This design was run with a modified .lib file in place of the original IHP SG13G2 PDK's. Gate delays, capacitances and power were changed (see the excerpt below), so these are not the results of the original IHP SG13G2. The PDK's .lef, .gds and wire RC files are unchanged.

[config.mk]
export PLATFORM = ihp-sg13g2
export DESIGN_NAME = cordic_scheduler
export DESIGN_NICKNAME = d
export VERILOG_FILES = /design/src/rtl/cordic_sched_pkg.sv /design/src/rtl/cordic_scheduler_rr_arbiter.sv /design/src/rtl/cordic_scheduler.sv
export SDC_FILE = /design/constraint.sdc
export NUM_CORES = 1
export LEC_CHECK = 0
export CORE_MARGIN = 30
export CORE_UTILIZATION = 57
export CTS_CLUSTER_DIAMETER = 120
export DETAILED_ROUTE_END_ITERATION = 10
export DONT_BUFFER_PORTS = 1
export GPL_ROUTABILITY_DRIVEN = 0
export GPL_TIMING_DRIVEN = 0
export LIB_FILES = /design/modified/sg13g2_stdcell_typ_1p20V_25C.lib
export PLACE_DENSITY = 0.77
export SLEW_MARGIN = 20
export SYNTH_ARGS = -nofsm -noshare
export SYNTH_HDL_FRONTEND = slang
export SYNTH_SLANG_ARGS = --single-unit
[constraint.sdc]
create_clock -name clk -period 1.9 [get_ports clk]
set_clock_uncertainty 0.1 [all_clocks]
set_input_delay 0.475 -clock clk [delete_from_list [all_inputs] [get_ports clk]]
set_output_delay 0.475 -clock clk [all_outputs]
set_load 0.01 [all_outputs]
[src/rtl/cordic_sched_pkg.sv]
// Shared types and defaults for the CORDIC request scheduler.
// The tag id is sized for the largest supported requester count (8).
package cordic_sched_pkg;

  localparam int CS_DATA_W   = 16;
  // Must match the cordic stage count: its 128-bit stage buses hold 8 x 16-bit stages.
  localparam int CS_PIPE_LAT = 8;
  localparam int TAG_ID_W    = 3;

  function automatic int id_w(input int n);
    return (n > 1) ? $clog2(n) : 1;
  endfunction

  typedef struct packed {
    logic                valid;
    logic [TAG_ID_W-1:0] id;
  } tag_t;

endpackage

[src/rtl/cordic_scheduler_rr_arbiter.sv]
// Combinational round-robin arbiter: search starts one past ptr_i, first valid request wins.
// The pointer register lives in the parent; gnt_idx_o is the next pointer value on accept.
module rr_arbiter
  import cordic_sched_pkg::*;
#(
  parameter int N  = 4,
  parameter int IW = id_w(N)
) (
  input  logic          en_i,
  input  logic [N-1:0]  req_i,
  input  logic [IW-1:0] ptr_i,
  output logic [N-1:0]  grant_o,
  output logic [IW-1:0] gnt_idx_o,
  output logic          any_o
);

  int            cand;
  logic [IW-1:0] cidx;
  logic          found;

  always_comb begin
    grant_o   = '0;
    gnt_idx_o = ptr_i;
    found     = 1'b0;
    cand      = 0;
    cidx      = '0;
    for (int k = 1; k <= N; k++) begin
      cand = int'(ptr_i) + k;
      if (cand >= N) cand = cand - N;
      cidx = IW'(cand);
      if (en_i && !found && req_i[cidx]) begin
        found          = 1'b1;
        grant_o[cidx]  = 1'b1;
        gnt_idx_o      = cidx;
      end
    end
    any_o = found;
  end

endmodule

[src/rtl/cordic_scheduler.sv]
// Shares one pipelined cordic among NUM_REQ requesters; round-robin grant, tag pipe routes results back.
// Accept-to-response latency is PIPE_LAT cycles; no response backpressure, hold only blocks new grants.
module cordic_scheduler
  import cordic_sched_pkg::*;
#(
  parameter int NUM_REQ  = 4,
  parameter int DATA_W   = CS_DATA_W,
  parameter int PIPE_LAT = CS_PIPE_LAT
) (
  input  logic                      clk,
  input  logic                      reset,
  input  logic                      hold,
  input  logic [NUM_REQ-1:0]        req_valid,
  output logic [NUM_REQ-1:0]        req_ready,
  input  logic [NUM_REQ-1:0]        req_mode,
  input  logic [NUM_REQ*DATA_W-1:0] req_x,
  input  logic [NUM_REQ*DATA_W-1:0] req_y,
  input  logic [NUM_REQ*DATA_W-1:0] req_z,
  output logic [NUM_REQ-1:0]        resp_valid,
  output logic [DATA_W-1:0]         resp_res1,
  output logic [DATA_W-1:0]         resp_res2,
  output logic                      cor_mode,
  output logic [DATA_W-1:0]         cor_x,
  output logic [DATA_W-1:0]         cor_y,
  output logic [DATA_W-1:0]         cor_z,
  input  logic [DATA_W-1:0]         cor_res1,
  input  logic [DATA_W-1:0]         cor_res2,
  output logic                      busy,
  output logic [15:0]               issue_cnt
);

  localparam int ID_W = id_w(NUM_REQ);

  logic [ID_W-1:0]    ptr_q, ptr_d;
  logic [NUM_REQ-1:0] gnt;
  logic [ID_W-1:0]    gnt_idx;
  logic               accept;

  logic               cor_mode_q, cor_mode_d;
  logic [DATA_W-1:0]  cor_x_q, cor_x_d;
  logic [DATA_W-1:0]  cor_y_q, cor_y_d;
  logic [DATA_W-1:0]  cor_z_q, cor_z_d;
  logic [15:0]        issue_cnt_q, issue_cnt_d;
  tag_t               tag_q [PIPE_LAT];
  tag_t               tag_in_d;

  rr_arbiter #(
    .N  (NUM_REQ),
    .IW (ID_W)
  ) u_arb (
    .en_i      (!hold && !reset),
    .req_i     (req_valid),
    .ptr_i     (ptr_q),
    .grant_o   (gnt),
    .gnt_idx_o (gnt_idx),
    .any_o     (accept)
  );

  assign req_ready = gnt;

  // Grant is one-hot, so the operand select is a plain AND-OR mux.
  always_comb begin
    cor_mode_d = cor_mode_q;
    cor_x_d    = cor_x_q;
    cor_y_d    = cor_y_q;
    cor_z_d    = cor_z_q;
    for (int i = 0; i < NUM_REQ; i++) begin
      if (gnt[i]) begin
        cor_mode_d = req_mode[i];
        cor_x_d    = req_x[i*DATA_W +: DATA_W];
        cor_y_d    = req_y[i*DATA_W +: DATA_W];
        cor_z_d    = req_z[i*DATA_W +: DATA_W];
      end
    end
  end

  always_comb begin
    ptr_d          = accept ? gnt_idx : ptr_q;
    issue_cnt_d    = accept ? issue_cnt_q + 16'd1 : issue_cnt_q;
    tag_in_d.valid = accept;
    tag_in_d.id    = TAG_ID_W'(gnt_idx);
  end

  always_ff @(posedge clk) begin
    if (reset) begin
      ptr_q       <= ID_W'(NUM_REQ - 1);
      cor_mode_q  <= 1'b0;
      cor_x_q     <= '0;
      cor_y_q     <= '0;
      cor_z_q     <= '0;
      issue_cnt_q <= '0;
      for (int k = 0; k < PIPE_LAT; k++) tag_q[k] <= '0;
    end else begin
      ptr_q       <= ptr_d;
      cor_mode_q  <= cor_mode_d;
      cor_x_q     <= cor_x_d;
      cor_y_q     <= cor_y_d;
      cor_z_q     <= cor_z_d;
      issue_cnt_q <= issue_cnt_d;
      tag_q[0]    <= tag_in_d;
      for (int k = 1; k < PIPE_LAT; k++) tag_q[k] <= tag_q[k-1];
    end
  end

  always_comb begin
    resp_valid = '0;
    busy       = 1'b0;
    for (int i = 0; i < NUM_REQ; i++)
      resp_valid[i] = tag_q[PIPE_LAT-1].valid && (tag_q[PIPE_LAT-1].id == TAG_ID_W'(i));
    for (int k = 0; k < PIPE_LAT; k++)
      busy = busy | tag_q[k].valid;
  end

  assign resp_res1 = cor_res1;
  assign resp_res2 = cor_res2;
  assign cor_mode  = cor_mode_q;
  assign cor_x     = cor_x_q;
  assign cor_y     = cor_y_q;
  assign cor_z     = cor_z_q;
  assign issue_cnt = issue_cnt_q;

endmodule

[ihp-sg13g2_excerpts/config.mk]
# Excerpt of ihp-sg13g2/config.mk
# A value set with ?= is a default, which the design's own settings replace.
export DONT_USE_CELLS += \
sg13g2_lgcp_1 \
sg13g2_sighold \
sg13g2_slgcp_1 \
sg13g2_dfrbp_2
export MIN_ROUTING_LAYER    ?= Metal2
export MAX_ROUTING_LAYER    ?= Metal5
[ihp-sg13g2_excerpts/tech.lef]
# Excerpt of ihp-sg13g2/lef/sg13g2_tech.lef
LAYER Metal2
  TYPE ROUTING ;
  DIRECTION VERTICAL ;
  PITCH 0.48 ;
  WIDTH 0.20 ;
END Metal2
LAYER Metal3
  TYPE ROUTING ;
  DIRECTION HORIZONTAL ;
  PITCH 0.42 ;
  WIDTH 0.20 ;
END Metal3
LAYER Metal4
  TYPE ROUTING ;
  DIRECTION VERTICAL ;
  PITCH 0.48 ;
  WIDTH 0.20 ;
END Metal4
LAYER Metal5
  TYPE ROUTING ;
  DIRECTION HORIZONTAL ;
  PITCH 0.42 ;
  WIDTH 0.20 ;
END Metal5
# Excerpt of ihp-sg13g2/lef/sg13g2_stdcell.lef
SITE CoreSite
  CLASS CORE ;
  SIZE 0.48 BY 3.78 ;
END CoreSite
[ihp-sg13g2_excerpts/setRC.tcl]
# Excerpt of ihp-sg13g2/setRC.tcl
# Resistance in kohm and capacitance in pF, per um of wire. Final timing uses extracted values instead.
set_layer_rc -layer Metal2 -resistance 2.53519E-03 -capacitance 1.69121E-04
set_layer_rc -layer Metal3 -resistance 1.54329E-03 -capacitance 1.82832E-04
set_layer_rc -layer Metal4 -resistance 6.31424E-04 -capacitance 1.66454E-04
set_layer_rc -layer Metal5 -resistance 6.84051E-04 -capacitance 8.57431E-05
set_wire_rc -signal -resistance 2.07259E-03 -capacitance 1.73072E-04
set_wire_rc -clock -resistance 2.48603E-03 -capacitance 1.44812E-04
[ihp-sg13g2_excerpts/modified/cells.lib]
/* modified .lib: these are not the original PDK's values */
/* Excerpt of the modified library that the flow read. It holds, for a selection of cell families,
   the type with the most total area after synthesis (run 1). Some cells of the worst setup path
   after layout (run 1) are included. Delay tables are given for some arcs of that path, cut to the
   rows and columns near its slews and loads. Where several tables fit an arc's edges, the slowest
   sets its delay; tables that set no delay on this path are left out. Further tables are examples,
   with their first few index points only. Other cells, attributes and tables are omitted. */
/* /design/modified/sg13g2_stdcell_typ_1p20V_25C.lib (modified) */
library (sg13g2_stdcell_typ_1p20V_25C) {
  delay_model : table_lookup;
  capacitive_load_unit (1,pf);
  leakage_power_unit : "1pW";
  time_unit : "1ns";
  voltage_unit : "1V";
  nom_voltage : 1.2;
  power_lut_template (POWER_7x7ds1) {
    variable_1 : input_transition_time;
    variable_2 : total_output_net_capacitance;
  }
  lu_table_template (TIMING_DELAY_7x7ds1) {
    variable_1 : input_net_transition;
    variable_2 : total_output_net_capacitance;
  }
  power_lut_template (passive_POWER_7x1ds1) {
    variable_1 : input_transition_time;
  }
  cell (sg13g2_a21o_1) {
    area : 12.7008;
    pin (X) {
      direction : "output";
      function : "((A1*A2)+B1)";
      timing () {
        related_pin : "A1";
        timing_sense : positive_unate;
        timing_type : combinational;
        when : "!B1";
        cell_rise (TIMING_DELAY_7x7ds1) {
          index_1 ("0.0186, 0.0966, 0.174");
          index_2 ("0.001, 0.0234");
          values ( \
            "0.0904609, 0.169635", \
            "0.13064, 0.209954", \
            "0.159115, 0.239687" \
          );
        }
      }
    }
    pin (A1) {
      direction : "input";
      capacitance : 0.00290781;
      rise_capacitance : 0.00289968;
      fall_capacitance : 0.00291595;
    }
    pin (A2) {
      direction : "input";
      capacitance : 0.00300385;
      rise_capacitance : 0.00305099;
      fall_capacitance : 0.00295671;
    }
    pin (B1) {
      direction : "input";
      capacitance : 0.00281584;
      rise_capacitance : 0.00288468;
      fall_capacitance : 0.00274702;
    }
  }
  cell (sg13g2_a22oi_1) {
    area : 10.8486;
    cell_leakage_power : 70.8212;
    pin (Y) {
      direction : "output";
      function : "!((A1*A2)+(B1*B2))";
    }
    pin (A1) {
      direction : "input";
      capacitance : 0.00332086;
      rise_capacitance : 0.00329621;
      fall_capacitance : 0.00334552;
    }
    pin (A2) {
      direction : "input";
      capacitance : 0.00331239;
      rise_capacitance : 0.00336735;
      fall_capacitance : 0.00325743;
    }
    pin (B1) {
      direction : "input";
      capacitance : 0.00325052;
      rise_capacitance : 0.0033973;
      fall_capacitance : 0.00310375;
    }
    pin (B2) {
      direction : "input";
      capacitance : 0.00322647;
      rise_capacitance : 0.00329431;
      fall_capacitance : 0.00315864;
    }
  }
  cell (sg13g2_and3_1) {
    area : 12.7008;
    cell_leakage_power : 57.1982;
    pin (X) {
      direction : "output";
      function : "(A*B*C)";
      timing () {
        related_pin : "A";
        timing_sense : positive_unate;
        timing_type : combinational;
        cell_rise (TIMING_DELAY_7x7ds1) {
          index_1 ("0.0186, 0.0966, 0.174");
          index_2 ("0.001, 0.0234");
          values ( \
            "0.105183, 0.193644", \
            "0.142389, 0.231447", \
            "0.169473, 0.260327" \
          );
        }
      }
    }
    pin (A) {
      direction : "input";
      capacitance : 0.00311894;
      rise_capacitance : 0.00311018;
      fall_capacitance : 0.00312768;
    }
    pin (B) {
      direction : "input";
      capacitance : 0.00309272;
      rise_capacitance : 0.00314453;
      fall_capacitance : 0.00304092;
    }
    pin (C) {
      direction : "input";
      capacitance : 0.00310265;
      rise_capacitance : 0.00316923;
      fall_capacitance : 0.00303607;
    }
  }
  cell (sg13g2_buf_1) {
    area : 7.2576;
    cell_leakage_power : 92.6663;
    pin (X) {
      direction : "output";
      function : "A";
    }
    pin (A) {
      direction : "input";
      capacitance : 0.0026029;
      rise_capacitance : 0.00263664;
      fall_capacitance : 0.00256916;
    }
  }
  cell (sg13g2_buf_16) {
    area : 45.36;
    pin (X) {
      direction : "output";
      function : "A";
      timing () {
        related_pin : "A";
        timing_sense : positive_unate;
        timing_type : combinational;
        cell_rise (TIMING_DELAY_7x7ds1) {
          index_1 ("0.0186, 0.0966");
          index_2 ("0.001, 0.3744");
          values ( \
            "0.0531711, 0.123445", \
            "0.0889295, 0.160337" \
          );
        }
      }
    }
    pin (A) {
      direction : "input";
      capacitance : 0.0196074;
      rise_capacitance : 0.0199362;
      fall_capacitance : 0.0192786;
    }
  }
  cell (sg13g2_dfrbpq_1) {
    area : 48.9888;
    cell_leakage_power : 301.204;
    pin (Q) {
      direction : "output";
      function : "IQ";
    }
    pin (CLK) {
      direction : "input";
      capacitance : 0.00384986;
      rise_capacitance : 0.0041274;
      fall_capacitance : 0.00352605;
      internal_power () {
        rise_power (passive_POWER_7x1ds1) {
          index_1 ("0.0186, 0.0966, 0.174");
          values ( \
            "0.0173435, 0.016737, 0.0167784" \
          );
        }
      }
    }
    pin (D) {
      direction : "input";
      capacitance : 0.00197327;
      rise_capacitance : 0.00195925;
      fall_capacitance : 0.00198731;
    }
    pin (RESET_B) {
      direction : "input";
      capacitance : 0.00707046;
      rise_capacitance : 0.00708426;
      fall_capacitance : 0.00705895;
    }
    ff (IQ,IQN) {
      clear : "RESET_B'";
      clocked_on : "CLK";
      next_state : "D";
    }
  }
  cell (sg13g2_dfrbpq_2) {
    area : 50.8032;
    pin (Q) {
      direction : "output";
      function : "IQ";
      timing () {
        related_pin : "CLK";
        timing_sense : non_unate;
        timing_type : rising_edge;
        cell_fall (TIMING_DELAY_7x7ds1) {
          index_1 ("0.0186, 0.0966");
          index_2 ("0.001, 0.0468");
          values ( \
            "0.220171, 0.302503", \
            "0.269772, 0.35201" \
          );
        }
      }
    }
    pin (CLK) {
      direction : "input";
      capacitance : 0.00386289;
      rise_capacitance : 0.00414091;
      fall_capacitance : 0.00353854;
    }
    pin (D) {
      direction : "input";
      capacitance : 0.00197836;
      rise_capacitance : 0.00196453;
      fall_capacitance : 0.0019922;
    }
    pin (RESET_B) {
      direction : "input";
      capacitance : 0.0071317;
      rise_capacitance : 0.0071461;
      fall_capacitance : 0.00711971;
    }
    ff (IQ,IQN) {
      clear : "RESET_B'";
      clocked_on : "CLK";
      next_state : "D";
    }
  }
  cell (sg13g2_inv_1) {
    area : 5.4432;
    cell_leakage_power : 27.7214;
    pin (Y) {
      direction : "output";
      function : "!(A)";
      timing () {
        related_pin : "A";
        timing_sense : negative_unate;
        timing_type : combinational;
        cell_rise (TIMING_DELAY_7x7ds1) {
          index_1 ("0.0186, 0.0966, 0.174");
          index_2 ("0.001, 0.0234, 0.039");
          values ( \
            "0.0320809, 0.132439, 0.199894", \
            "0.0621401, 0.198711, 0.268854", \
            "0.0771565, 0.251207, 0.32953" \
          );
        }
      }
    }
    pin (A) {
      direction : "input";
      capacitance : 0.00398576;
      rise_capacitance : 0.00405769;
      fall_capacitance : 0.00391384;
    }
  }
  cell (sg13g2_mux2_1) {
    area : 18.144;
    cell_leakage_power : 93.6088;
    pin (X) {
      direction : "output";
      function : "(!S*A0)+(S*A1)";
      timing () {
        related_pin : "A0";
        timing_sense : positive_unate;
        timing_type : combinational;
        cell_rise (TIMING_DELAY_7x7ds1) {
          index_1 ("0.174, 0.3294");
          index_2 ("0.001, 0.0234, 0.039");
          values ( \
            "0.158346, 0.240378, 0.291334", \
            "0.198169, 0.281837, 0.332506" \
          );
        }
      }
      internal_power () {
        related_pin : "S";
        rise_power (POWER_7x7ds1) {
          index_1 ("0.0186, 0.0966");
          index_2 ("0.001, 0.0234");
          values ( \
            "0.00943984, 0.00983566", \
            "0.00934485, 0.0097206" \
          );
        }
      }
    }
    pin (A0) {
      direction : "input";
      capacitance : 0.0035313;
      rise_capacitance : 0.00358522;
      fall_capacitance : 0.00347736;
    }
    pin (A1) {
      direction : "input";
      capacitance : 0.00366345;
      rise_capacitance : 0.00371716;
      fall_capacitance : 0.00360975;
    }
    pin (S) {
      direction : "input";
      capacitance : 0.00641389;
      rise_capacitance : 0.00647267;
      fall_capacitance : 0.00635512;
    }
  }
  cell (sg13g2_nand4_1) {
    area : 10.8864;
    cell_leakage_power : 66.8474;
    pin (Y) {
      direction : "output";
      function : "!(A*B*C*D)";
      timing () {
        related_pin : "A";
        timing_sense : negative_unate;
        timing_type : combinational;
        cell_rise (TIMING_DELAY_7x7ds1) {
          index_1 ("0.0186, 0.0966");
          index_2 ("0.001, 0.0234, 0.039");
          values ( \
            "0.0234388, 0.0780471, 0.115231", \
            "0.0451718, 0.115238, 0.153544" \
          );
        }
      }
      internal_power () {
        related_pin : "D";
        rise_power (POWER_7x7ds1) {
          index_1 ("0.0186, 0.0966");
          index_2 ("0.001, 0.0234");
          values ( \
            "0.00290084, 0.00285425", \
            "0.00264954, 0.00275085" \
          );
        }
      }
    }
    pin (A) {
      direction : "input";
      capacitance : 0.00281361;
      rise_capacitance : 0.00284442;
      fall_capacitance : 0.00278279;
    }
    pin (B) {
      direction : "input";
      capacitance : 0.00295013;
      rise_capacitance : 0.00304484;
      fall_capacitance : 0.00285542;
    }
    pin (C) {
      direction : "input";
      capacitance : 0.00296849;
      rise_capacitance : 0.00307565;
      fall_capacitance : 0.00286133;
    }
    pin (D) {
      direction : "input";
      capacitance : 0.00293935;
      rise_capacitance : 0.00305884;
      fall_capacitance : 0.00281987;
    }
  }
  cell (sg13g2_nor2_2) {
    area : 10.8864;
    pin (Y) {
      direction : "output";
      function : "!(A+B)";
      timing () {
        related_pin : "B";
        timing_sense : negative_unate;
        timing_type : combinational;
        cell_rise (TIMING_DELAY_7x7ds1) {
          index_1 ("0.0186, 0.0966, 0.174");
          index_2 ("0.001, 0.0234");
          values ( \
            "0.0329246, 0.105276", \
            "0.05468, 0.141237", \
            "0.0658748, 0.17131" \
          );
        }
      }
    }
    pin (A) {
      direction : "input";
      capacitance : 0.00795055;
      rise_capacitance : 0.00788791;
      fall_capacitance : 0.00801318;
    }
    pin (B) {
      direction : "input";
      capacitance : 0.00767792;
      rise_capacitance : 0.00787903;
      fall_capacitance : 0.00747679;
    }
  }
  cell (sg13g2_nor2b_1) {
    area : 9.072;
    cell_leakage_power : 79.4574;
    pin (Y) {
      direction : "output";
      function : "!(A+!B_N)";
    }
    pin (A) {
      direction : "input";
      capacitance : 0.00400517;
      rise_capacitance : 0.00410641;
      fall_capacitance : 0.00390392;
    }
    pin (B_N) {
      direction : "input";
      capacitance : 0.00310432;
      rise_capacitance : 0.0031457;
      fall_capacitance : 0.00306296;
    }
  }
  cell (sg13g2_o21ai_1) {
    area : 9.072;
    cell_leakage_power : 49.3896;
    pin (Y) {
      direction : "output";
      function : "!((A1+A2)*B1)";
      timing () {
        related_pin : "A2";
        timing_sense : negative_unate;
        timing_type : combinational;
        cell_rise (TIMING_DELAY_7x7ds1) {
          index_1 ("0.0966, 0.174");
          index_2 ("0.001, 0.0234");
          values ( \
            "0.117783, 0.337669", \
            "0.145446, 0.384305" \
          );
        }
      }
    }
    pin (A1) {
      direction : "input";
      capacitance : 0.003911;
      rise_capacitance : 0.00401845;
      fall_capacitance : 0.00380355;
    }
    pin (A2) {
      direction : "input";
      capacitance : 0.0038751;
      rise_capacitance : 0.00409195;
      fall_capacitance : 0.00365825;
    }
    pin (B1) {
      direction : "input";
      capacitance : 0.00372317;
      rise_capacitance : 0.00382756;
      fall_capacitance : 0.00361878;
    }
  }
  cell (sg13g2_or2_1) {
    area : 9.072;
    cell_leakage_power : 80.4265;
    pin (X) {
      direction : "output";
      function : "(A+B)";
      timing () {
        related_pin : "A";
        timing_sense : positive_unate;
        timing_type : combinational;
        cell_rise (TIMING_DELAY_7x7ds1) {
          index_1 ("0.0186, 0.0966");
          index_2 ("0.001, 0.0234");
          values ( \
            "0.0687674, 0.149256", \
            "0.114107, 0.195234" \
          );
        }
      }
    }
    pin (A) {
      direction : "input";
      capacitance : 0.00330813;
      rise_capacitance : 0.00329546;
      fall_capacitance : 0.00332077;
    }
    pin (B) {
      direction : "input";
      capacitance : 0.00307814;
      rise_capacitance : 0.00314761;
      fall_capacitance : 0.00300866;
    }
  }
  cell (sg13g2_tiehi) {
    area : 7.2576;
    cell_leakage_power : 27.2911;
    pin (L_HI) {
      direction : "output";
      function : "1";
    }
  }
  cell (sg13g2_xnor2_1) {
    area : 14.5152;
    cell_leakage_power : 142.18;
    pin (Y) {
      direction : "output";
      function : "!(A^B)";
      timing () {
        related_pin : "A";
        timing_sense : non_unate;
        timing_type : combinational;
        cell_rise (TIMING_DELAY_7x7ds1) {
          index_1 ("0.0186, 0.0966, 0.174");
          index_2 ("0.001, 0.0234, 0.039");
          values ( \
            "0.0875777, 0.300128, 0.444919", \
            "0.13192, 0.351919, 0.497295", \
            "0.159466, 0.396651, 0.543283" \
          );
        }
      }
    }
    pin (A) {
      direction : "input";
      capacitance : 0.00708346;
      rise_capacitance : 0.00712527;
      fall_capacitance : 0.00704164;
    }
    pin (B) {
      direction : "input";
      capacitance : 0.00641127;
      rise_capacitance : 0.00643811;
      fall_capacitance : 0.00638443;
    }
  }
}
# results with the modified .lib
Cells and area after synthesis (run 1), for the excerpt's cell types
cells by type
  library cell                   count  area (µm²)
  dfrbpq_1                       91     4458.0
  mux2_1                         65     1179.4
  nand4_1                        55     598.8
  a22oi_1                        51     553.3
  o21ai_1                        60     544.3
  buf_1                          57     413.7
  nor2b_1                        35     317.5
  buf_16                         2      90.7
  and3_1                         6      76.2
  inv_1                          11     59.9
  or2_1                          4      36.3
  a21o_1                         2      25.4
  xnor2_1                        1      14.5
  nor2_2                         1      10.9
  tiehi                          1      7.3
  types not in the excerpt (20)  193    2059.3
  total                          635    10445.4

Slew, load and delay along the final worst setup path (run 1)
Extracted parasitics: loads include the wires, and delays are computed at the effective capacitance, not at the whole load.

start of the path
  path kind = flip-flop to output port
  launch clock arrival = 0.3298 ns

arcs
  library cell  pins      transitions   wire delay to the input (ns)  slew at the input (ns)  load capacitance (pF)  cell delay (ns)
  dfrbpq_2      CLK -> Q  rise -> fall  0.0000                        0.0352                  0.0227                 0.2694
  buf_8         A -> X    fall -> fall  0.0005                        0.0624                  0.0292                 0.0891
  buf_16        A -> X    fall -> fall  0.0006                        0.0259                  0.0273                 0.0677
  nor2_2        B -> Y    fall -> rise  0.0005                        0.0202                  0.0049                 0.0461
  a22oi_1       B1 -> Y   rise -> fall  0.0000                        0.0399                  0.0100                 0.0951
  o21ai_1       A2 -> Y   fall -> rise  0.0001                        0.1025                  0.0169                 0.2767
  mux2_1        A0 -> X   rise -> rise  0.0002                        0.2665                  0.0119                 0.2225
  a21o_1        A1 -> X   rise -> rise  0.0002                        0.0784                  0.0115                 0.1583
  buf_8         A -> X    rise -> rise  0.0001                        0.0685                  0.0274                 0.0858
  buf_16        A -> X    rise -> rise  0.0004                        0.0272                  0.0266                 0.0619
  buf_16        A -> X    rise -> rise  0.0004                        0.0198                  0.0822                 0.0686

end of the path
  data arrival time = 1.7756 ns
  data required time = 1.3250 ns
  setup slack = -0.4506 ns

# results with the modified .lib
==> results of run 1 <==
worst max-delay path: stages (launching register included):
cell	delay [ns]
dfrbpq_2	0.27
buf_8	0.09
buf_16	0.07
nor2_2	0.05
a22oi_1	0.10
o21ai_1	0.28
mux2_1	0.22
a21o_1	0.16
buf_8	0.09
buf_16	0.06
buf_16	0.07
cell usage after synthesis:
library cell	instances	share of area [%]
o21ai_1	60	5.2
a22oi_1	51	5.3
buf_8	9	2.0
buf_2	22	1.9
a21o_1	2	0.24
a221oi_1	4	0.56
buf_16	2	0.87
nor2_1	26	1.8
nor2b_2	3	0.36
nor2_2	1	0.10
nand2_2	1	0.10
inv_1	11	0.57
buf_4	8	1.1
a21oi_2	14	1.9
a21oi_1	6	0.52
nand3b_1	1	0.12
inv_2	2	0.14
nand3_1	58	5.0
tiehi	1	0.069
nand2b_1	4	0.35
dfrbpq_1	91	43
buf_1	57	4.0
nand4_1	55	5.7
or2_1	4	0.35
or3_1	1	0.12
xnor2_1	1	0.14
and3_1	6	0.73
nor2b_1	35	3.0
and2_1	5	0.43
nand2_1	19	1.3
nor4_1	2	0.21
nor3_1	3	0.26
mux4_1	3	1.1
and4_1	2	0.28
mux2_1	65	11
timing repair:
item                                    CTS  global route
endpoints found under the setup margin   72            72
gates resized for setup                 131            30
pin swaps                                20            21
setup buffers                            38            11
through the flow:
stage	utilization, %	TNS (ns)
2_1_floorplan	-	-2.033
3_3_place_gp	63.15	-15.89
3_5_place_dp	65.19	-60.89
4_1_cts	74.48	-13.15
5_1_grt	76.17	-28.35
6_report	76.17	-23.33
worst min-delay path by stage:
stage                                start                 endpoint  cells after the start
floorplan           tag_q[0][8]$_SDFF_PP0_  tag_q[0][12]$_SDFF_PP0_                      1
global placement    tag_q[1][8]$_SDFF_PP0_  tag_q[1][12]$_SDFF_PP0_                      1
detailed placement  tag_q[0][0]$_SDFF_PP0_   tag_q[0][4]$_SDFF_PP0_                      1
CTS                              req_y[51]    cor_y[3]$_SDFFE_PP0P_                      2
global route                     req_y[51]    cor_y[3]$_SDFFE_PP0P_                      2
finish                           req_y[51]    cor_y[3]$_SDFFE_PP0P_                      2
layer usage:
| metal | global-route usage (%) | wire length, um | vias up |
|---|---|---|---|
| Metal3 | 18.59 | 16120 | 322 |
| Metal5 | 0 | 44 | - |
| Metal1 | - | - | 2709 |
| Metal4 | 1.450 | 2459 | 6 |
| Metal2 | 28.37 | 17460 | 2717 |
logic make-up (layout without fill, tap and decap cells):
kind of cell           count (synthesis)  count (layout)  share of synthesized area, %
AO/OA/AOI/OAI                        137             137                         13.77
XOR/XNOR                               1               1                        0.1390
buffers and inverters                111             237                         10.60
flip-flops                            91              91                         42.68
multiplexers                          68              68                         12.39
other                                  1              91                       0.06948
AND/OR/NAND/NOR                      226             226                         20.36
power by group through the flow:
| stage | sequential, mW | combinational (mW) | clock [mW] |
|---|---|---|---|
| 2_1_floorplan | 5.50 | 1.89 | 0 |
| 3_3_place_gp | 5.67 | 2.22 | 0 |
| 3_5_place_dp | 5.68 | 2.44 | 0 |
| 4_1_cts | 5.64 | 3.56 | 1.35 |
| 5_1_grt | 5.67 | 3.97 | 1.43 |
| 6_report | 5.63 | 3.79 | 1.33 |
state kept, by name, summed over array words and instances, names as in the netlist:
register,flops
cor_mode,1
cor_x,16
cor_y,16
cor_z,16
issue_cnt,16
ptr_q,2
tag_q,24
cell type report:
type,count,area share (%)
multi-input combinational,432,36.18
sequential,91,32.83
timing repair buffer,105,12.39
buffer,97,9.945
tie,91,4.859
clock buffer,17,2.883
inverter,13,0.7209
clock inverter,5,0.2002
==> metrics.txt, run 1 <==
Leak Pwr=219.6 nW; max-fanout violation count=1; clock buffers created by TritonCTS=17; Sw Ratio=23.20%; vias in the first global route=5,582; worst hold margin=0.1800 ns; Design Power=10.75 mW; RSZ-0062 raised after global routing=true; largest net degree at the start of global routing=17; Clock transition at path regs=~0.040 ns; row count=35; die height=195.4 um; hpwl dp=29.32 mm; number of I/O pins=341; Root Driver=buf_4; worst setup margin=-0.4506 ns; Worst-Margin Slew=0.2934 ns; max_cap viols=0; r2r endpoint=cor_z[0]$_SDFFE_PP0P_; share of layout cells above drive strength 1=around 18%; area of the core=17,840 um^2; Seq pwr share=between 50% and 60%; antenna violations before repair=0; Final Hold Fails=0; failing checks=fanout limit, setup timing; total grt overflow=0; total number of vias=between 5,000 and 6,000; filler-free cell count of the finished design=851; worst-skew pair later-pin latency=0.34 ns; register area=4462 um^2; status=finished, violations left; fin area=about 14,000 um^2; Worst Path Class, Setup=reg -> out; Power Dens Cells=790.7 nW/um^2; commonest non-fill, non-tap cell in the layout=buf_1; P_int=~8.3 mW; DRC=0; Worst slew margin=slightly below 90%; Worst Hold Class=in -> reg; final period utilization=123.7%; sequential area share after synthesis=42.68%; Startpoint Class=flip-flop; max-slew violations=0; CP endpoint kind=output pin; wirelength, routed=36.08 mm; #FFs+latches synth=91; # diodes=0; Post-Place Setup Slack=-1.126 ns; CTS Hold Bufs=0; Yosys cell types=35; Layout Area Growth over Synthesis=30.10%; Arr. time, crit path=1.78 ns; clk sinks=~90; RR Startpoint=ptr_q[1]$_SDFFE_PP1P_; post-layout minimum cycle time=2.351 ns; Clock Power Share=12.4%; nets@finish=1,083; Filler Cells Inserted=~750; count of input and output buffers=0; most frequent cells in the layout=buf_1, tiehi, dfrbpq_1, mux2_1, o21ai_1; die area=38,180 um^2; fmax=0.4254 GHz; drt pass-1 iters=4; Switch Pwr=2.494 mW; crit path to=req_ready[2]; CTS max path bufs=2; wire per inst=42.40 um; Reg2Reg Depth=20; maximum vdd drop=16.20 mV; DP Cell Count=775; H-tree depth=4; footprint of the multi-input gates=4917 um^2; TritonCTS clock tree=done; combinational power share=35.3%; Post-Syn Area per Cell=16.45 um^2; die width=a little under 200 um; DR vias/cell=approximately 6.8; synth warn=1; Starting Density=58.55%; final setup vio count=72; CP max FO=8; DP Area=approximately 12,000 um^2; Worst Setup SP=ptr_q[1]$_SDFFE_PP1P_; TAP cells=0; Post-Syn Area=10,450 um^2; GRT Util Overall=a little under an eighth; first-pass GRT wire length=48.97 mm; Mapped Cells=635; R2R setup slack=-0.40 ns; worst path required time=1.32 ns; antenna-violating nets left=0; Initial DRC Count=395
Note: power is estimated with default switching activity, not from simulation.
==> run 2: changes to the inputs <==
- ABC_AREA: not set -> 1
- CORE_UTILIZATION: 57 -> 64
- PLACE_DENSITY: 0.77 -> 0.81
- clock period: 1.9 -> 2.3 ns (I/O delays scaled with it)
# results with the modified .lib
==> run 2 against run 1 <==
Effect of this change:
- the run still ends with fanout limit, setup timing unresolved
- sequential cell count stayed put
- die area is 0.19% higher
- setup slack better by 0.38 ns
- wire length is 2.8% higher
- via count is 18% higher
- cell count is 39% higher
- critical path type unchanged
==> metrics.txt, run 2 <==
drt pass-1 iters=5 (+1); total number of vias=6,798 (+18%); Clock transition at path regs=0.04 ns (about the same); max-fanout violation count=1 (unchanged); Worst Hold Class=reg -> reg; filler-free cell count of the finished design=1,182 (+39%); Layout Area Growth over Synthesis=18.74%; nets@finish=1,414 (+31%); max_cap viols=0 (unchanged); #FFs+latches synth=91 (unchanged); top cells by count, synth=nand2_1, nand2b_1, dfrbpq_1, inv_1, buf_1; Leak Pwr=190.0 nW (-13%); share of layout cells above drive strength 1=7.868% (-11 points); worst hold margin=0.2324 ns (+0.05232 ns); antenna violations before repair=0 (unchanged); failing checks=fanout limit, setup timing; Post-Syn Area=11,760 um^2 (+13%); clk sinks=91 (unchanged); Startpoint Class=flip-flop; row count=35 (unchanged); max-slew violations=0 (unchanged); maximum vdd drop=14.16 mV (-13%); P_int=6.003 mW (-27%); die width=195.6 um (about the same); Worst slew margin=87.57% (-0.73 points); total grt overflow=0 (unchanged); Seq pwr share=55.3% (+2.9 points); most flop-heavy register=tag_q; Post-Syn Area per Cell=12.08 um^2 (-27%); max reg flops=24 (unchanged); Mapped Cells=974 (+53%); worst-skew pair later-pin latency=0.34 ns (about the same); hpwl dp=30.41 mm (+3.7%); Final Hold Fails=0 (unchanged); commonest non-fill, non-tap cell in the layout=nand2_1; post-layout minimum cycle time=2.371 ns; number of I/O pins=341 (unchanged); Clock Power Share=13.9% (+1.5 points); die area=38,250 um^2 (+0.19%); sequential area share after synthesis=37.90% (-4.8 points); antenna-violating nets left=0 (unchanged); final setup vio count=5 (-93%); TritonCTS clock tree=done; Yosys cell types=26 (-26%); wire per inst=31.37 um (-26%); dominant cell type by area after synthesis=dfrbpq_1; final period utilization=103.1%; CP max FO=8 (unchanged); DP Cell Count=1,124 (+45%); most common cell in the netlist=nand2_1; Post-Place Setup Slack=-0.6872 ns (+0.4391 ns); area of the core=17,840 um^2 (unchanged); largest net degree at the start of global routing=17 (unchanged); DR vias/cell=5.751 (-15%); vias in the first global route=6,384 (+14%); GRT Util Overall=12.22% (+0.42 points); die height=195.6 um (about the same); Root Driver=buf_4; Synth top area share=37.90% (-4.8 points); synth warn=1 (unchanged); Power Dens Cells=572.2 nW/um^2 (-28%); worst setup margin=-0.07086 ns (+0.3798 ns); Worst Path Class, Setup=reg -> out; H-tree depth=4 (unchanged); combinational power share=30.8% (-4.5 points); Worst-Margin Slew=0.3117 ns (+0.01831 ns); worst path required time=1.62 ns (+0.30 ns); CP endpoint kind=output pin; count of input and output buffers=0 (unchanged); Starting Density=65.92% (+7.4 points); # diodes=0 (unchanged); clock buffers created by TritonCTS=17 (unchanged); Filler Cells Inserted=872 (+16%); TAP cells=0 (unchanged); Initial DRC Count=518 (+31%); first-pass GRT wire length=51.34 mm (+4.8%); most used flip-flop cell after synthesis=dfrbpq_1; wirelength, routed=37.07 mm (+2.8%); fmax=0.4218 GHz; Arr. time, crit path=1.70 ns (-0.08 ns); Switch Pwr=1.988 mW (-20%); RSZ-0062 raised after global routing=true; Sw Ratio=24.88% (+1.7 points); status=finished, violations left; Layout Utilization=78.27% (+2.1 points); most frequent cells in the layout=nand2_1, nand2b_1, buf_1, tiehi, dfrbpq_1; Area contributors post-synth=dfrbpq_1, nand2_1, nand2b_1; DRC=0 (unchanged); CTS max path bufs=2 (unchanged)
-- run 2: changes by cell type after synthesis, sizes merged, moves of 8 or more --
cell and change:
o21ai -59, xnor2 +8, nor2b -13, mux2 -65, nor2 -16, a21oi +31, a22oi -51, inv +72
nand2 +273, nand3 +17, nand2b +154
-- run 2: repair_timing --
item	in CTS	in global routing
endpoints found under the setup margin	70	65
cloned	0	0
gates resized for setup	35	49
hold buffers	0	0
pin swaps	6	6
setup buffers	29	14
-- run 2: worst max-delay path, stage by stage, from the launching register on --
cell and delay [ns]:
dfrbpq_2 0.30, buf_16 0.10, inv_8 0.04, nand2_2 0.03
nand2_2 0.07, nand2b_2 0.12, nand3_1 0.06, buf_2 0.10
nand2_2 0.04, nor2_2 0.09, nand3_1 0.09, nand3b_1 0.05
buf_4 0.11, buf_8 0.08, buf_16 0.07
-- run 2: through the flow --
stage                     instance area (um^2)   TNS, ns  power, mW
after floorplan                          12420         0      5.851
after global placement                   12420    -10.23      6.303
after detailed placement                 12850    -29.90      6.468
after CTS                                13660  -0.04544      7.708
after global routing                     13970    -2.698      8.326
final                                    13970   -0.1864      7.992
-- run 2: path summary, 6_finish.rpt --
check	startpoint	to	slack, ns	depth (start not counted)
worst max-delay path	ptr_q[0]$_SDFFE_PP1P_	req_ready[3]	-0.07	14
worst min-delay path	tag_q[0][0]$_SDFF_PP0_	tag_q[0][4]$_SDFF_PP0_	0.23	1
worst max register to register	ptr_q[0]$_SDFFE_PP1P_	tag_q[0][1]$_SDFF_PP0_	-0.05	21
worst min register to register	tag_q[0][0]$_SDFF_PP0_	tag_q[0][4]$_SDFF_PP0_	0.23	1
-- run 2: power groups by stage --
| stage | Clock, mW | Combinational (mW) | Sequential, mW |
|---|---|---|---|
| 4_1_cts | 1.12 | 2.16 | 4.42 |
| 3_3_place_gp | 0 | 1.84 | 4.46 |
| 5_1_grt | 1.18 | 2.70 | 4.45 |
| 3_5_place_dp | 0 | 2.00 | 4.46 |
| 6_report | 1.11 | 2.46 | 4.42 |
| 2_1_floorplan | 0 | 1.51 | 4.34 |
-- run 2: cell families (layout without fill, tap and decap cells) --
family / after synthesis / in the layout / synth area share [%]
buffers and inverters: 185 / 303 / 11.04
AO/OA/AOI/OAI: 52 / 52 / 4.057
AND/OR/NAND/NOR: 632 / 632 / 45.33
flip-flops: 91 / 91 / 37.90
XOR/XNOR: 13 / 13 / 1.604
other: 1 / 91 / 0.06170
-- run 2: layout make-up --
cell class                 count  area (um^2)  share of cell area (%)
buffer                        95        874.5                   6.261
clock buffer                  17        391.9                   2.806
clock inverter                 5        27.22                  0.1949
inverter                      85        489.9                   3.507
multi-input combinational    697         6027                   43.15
sequential                    91         4460                   31.93
tie                           91        660.4                   4.728
timing repair buffer         101         1036                   7.417
-- run 2: layer usage --
metal	wire length, um	vias up	global-route usage [%]
Metal1	-	3423	-
Metal2	18130	3026	29.83
Metal3	16600	330	19.54
Metal4	2187	19	0.5466
Metal5	156	-	0.09012
==> run 3: changes to the inputs <==
- CORE_UTILIZATION: 64 -> 63
- SYNTH_HIERARCHICAL: not set -> 1
# results with the modified .lib
==> run 3 against run 2 <==
Effect of this change:
- the flow still finishes with violations (fanout limit, setup timing)
- sequential power grew 2%
- via count decreased by 19%
- register-to-register slack got worse by 0.15 ns
- sequential cell count unchanged
- first-iteration DRC count shrank 6.6%
- global-route usage rose by 0.58 points
- maximum frequency is 5.2% lower
- sequential share of layout area increased by 3.2 points
- critical path type is now reg -> reg
- largest power group is now combinational logic
- highest routed layer unchanged
==> metrics.txt, run 3 <==
status=finished, violations left; failing checks=fanout limit, setup timing; Worst-Margin Slew=0.2767 ns (-0.03499 ns); clk sinks=91 (unchanged); most flop-heavy register=tag_q; RR Startpoint=ptr_q[1]$_SDFFE_PP1P_; DP Area=10,510 um^2 (-18%); nets@finish=1,052 (-26%); total grt overflow=0 (unchanged); Worst Hold Class=reg -> reg; DP Cell Count=722 (-36%); Power Dens Cells=821.1 nW/um^2 (+44%); Layout Utilization=85.74% (+7.5 points); dominant cell type by area after synthesis=dfrbpq_1; CP endpoint kind=flip-flop; vias in the first global route=5,178 (-19%); commonest non-fill, non-tap cell in the layout=buf_1; RSZ-0062 raised after global routing=true; Layout Area Growth over Synthesis=33.23%; fmax=0.3999 GHz (-5.2%); post-layout minimum cycle time=2.500 ns (+0.1295 ns); row count=32 (-8.6%); hold path start=tag_q[0][19]$_SDFF_PP0_; most frequent cells in the layout=buf_1, tiehi, dfrbpq_1, buf_8, o21ai_1; synth warn=4 (+3); most used flip-flop cell after synthesis=dfrbpq_1; Design Power=10.42 mW (+30%); max-slew violations=0 (unchanged); antenna violations before repair=0 (unchanged); die height=183.0 um (-6.4%); antenna-violating nets left=0 (unchanged); worst setup margin=-0.2004 ns (-0.1295 ns); fin area=12,690 um^2 (-9.1%); Yosys cell types=28 (+7.7%); CTS Hold Bufs=0 (unchanged); Area contributors post-synth=dfrbpq_1, mux2_1, a221oi_1; CTS max path bufs=2 (unchanged); Initial DRC Count=484 (-6.6%); # diodes=0 (unchanged); Post-Syn Area per Cell=15.99 um^2 (+32%); die width=183.0 um (-6.4%); top cells by count, synth=dfrbpq_1, buf_1, a21oi_1, o21ai_1; Root Driver=buf_4; worst path required time=2.37 ns (+0.75 ns); die area=33,480 um^2 (-12%); filler-free cell count of the finished design=820 (-31%); total number of vias=5,484 (-19%); #FFs+latches synth=91 (unchanged); Worst slew margin=88.96% (+1.4 points); Leak Pwr=153.2 nW (-19%); Sw Ratio=27.74% (+2.9 points); Seq pwr share=43.5% (-12 points); largest net degree at the start of global routing=17 (unchanged); TAP cells=0 (unchanged); first-pass GRT wire length=45.99 mm (-10%); DRC=0 (unchanged); most common cell in the netlist=dfrbpq_1; sequential area share after synthesis=46.79% (+8.9 points); P_int=7.532 mW (+25%); Mapped Cells=596 (-39%); Worst Path Class, Setup=reg -> reg; number of I/O pins=341 (unchanged); combinational power share=46.1% (+15 points); hpwl dp=27.01 mm (-11%); Synth top area share=46.79% (+8.9 points); wirelength, routed=34.33 mm (-7.4%); H-tree depth=4 (unchanged); area of the core=14,810 um^2 (-17%); maximum vdd drop=13.30 mV (-6.0%); Worst Setup SP=ptr_q[1]$_SDFFE_PP1P_; max-fanout violation count=1 (unchanged); final period utilization=108.7% (+5.6 points); Post-Syn Area=9527 um^2 (-19%); Post-Place Setup Slack=-1.039 ns (-0.3515 ns); clock buffers created by TritonCTS=17 (unchanged); drt pass-1 iters=5 (unchanged); max reg flops=24 (unchanged); Final Hold Fails=0 (unchanged); Starting Density=64.35% (-1.6 points); Arr. time, crit path=2.57 ns (+0.87 ns); count of input and output buffers=0 (unchanged); GRT Util Overall=12.80% (+0.58 points); max_cap viols=0 (unchanged); TritonCTS clock tree=done; Switch Pwr=2.891 mW (+45%); DR vias/cell=6.688 (+16%); Startpoint Class=flip-flop; final setup vio count=54 (+49); share of layout cells above drive strength 1=17.44% (+9.6 points); worst-skew pair later-pin latency=0.34 ns (about the same); Clock Power Share=10.5% (-3.4 points); CP max FO=8 (unchanged); Clock transition at path regs=0.04 ns (about the same); wire per inst=41.87 um (+33%)
[run 3: changes by cell type in the layout (fill, tap and decap cells not counted), moves of 50 or more]
cell and delta:
nand2b_1 -149, nand3_1 -51, inv_1 -59, o21ai_1 +50
nand2_1 -249, nand4_1 -54
[run 3: final timing paths]
| path | end | slack (ns) | cells past startpoint |
|---|---|---|---|
| worst min register to register | tag_q[0][23]$_SDFF_PP0_ | 0.24 | 1 |
| worst max register to register | cor_z[7]$_SDFFE_PP0P_ | -0.20 | 19 |
| worst min-delay path | tag_q[0][23]$_SDFF_PP0_ | 0.24 | 1 |
| worst max-delay path | cor_z[7]$_SDFFE_PP0P_ | -0.20 | 19 |
[run 3: what timing repair did]
item / 4_1_cts / 5_1_grt
setup buffers: 60 / 23
endpoints found under the hold margin: 0 / 0
setup endpoints to repair: 61 / 62
gates resized for setup: 149 / 38
pin swaps: 34 / 44
[run 3: critical path: stages, from the launching register on]
cell and delay [ns]:
dfrbpq_2 0.31, nor2_2 0.17, nor2b_2 0.08, nand2_2 0.03, nand3_1 0.12, buf_4 0.12, buf_8 0.07, nand3b_1 0.04
nand2_1 0.05, inv_1 0.06, nand3_1 0.22, buf_4 0.16, buf_1 0.08, nor2_2 0.09, nand2_2 0.09, buf_8 0.11
buf_1 0.10, buf_4 0.11, o21ai_1 0.16, a21oi_1 0.07
[run 3: cell families after synthesis]
group	synth area share, %
flip-flops	46.79
multiplexers	9.332
AO/OA/AOI/OAI	17.75
AND/OR/NAND/NOR	18.87
buffers and inverters	7.180
other	0.07618
[run 3: through the flow]
step           hold slack (ns)  TNS (ns)
3_3_place_gp            0.2224    -29.98
6_report                0.2406    -6.939
3_5_place_dp            0.2289    -50.01
5_1_grt                 0.2345    -14.50
2_1_floorplan           0.2191   -0.3163
4_1_cts                 0.2414   -0.4548
[run 3: area by class of cell]
type                       instances  area (um^2)
tie                               91        660.4
sequential                        91         4462
inverter                          23        147.0
clock inverter                     5        27.22
fill                             490         2112
multi-input combinational        406         4492
timing repair buffer             114         1566
buffer                            73        947.1
clock buffer                      17        391.9
[run 3: metal layers]
metal	vias up	wire, um	part of all wire, %	track usage, %
Metal1	2522	-	-	-
Metal4	4	2300	6.7	0.3972
Metal3	360	14790	43	19.75
Metal5	-	20	0.058	0
Metal2	2598	17230	50	32.50
[run 3: power groups by stage]
stage          clock (mW)  sequential (mW)  combinational [mW]
2_1_floorplan           0             4.45                1.93
3_3_place_gp            0             4.57                2.35
3_5_place_dp            0             4.57                2.65
4_1_cts              1.10             4.53                4.25
5_1_grt              1.16             4.56                5.06
6_report             1.09             4.53                4.80
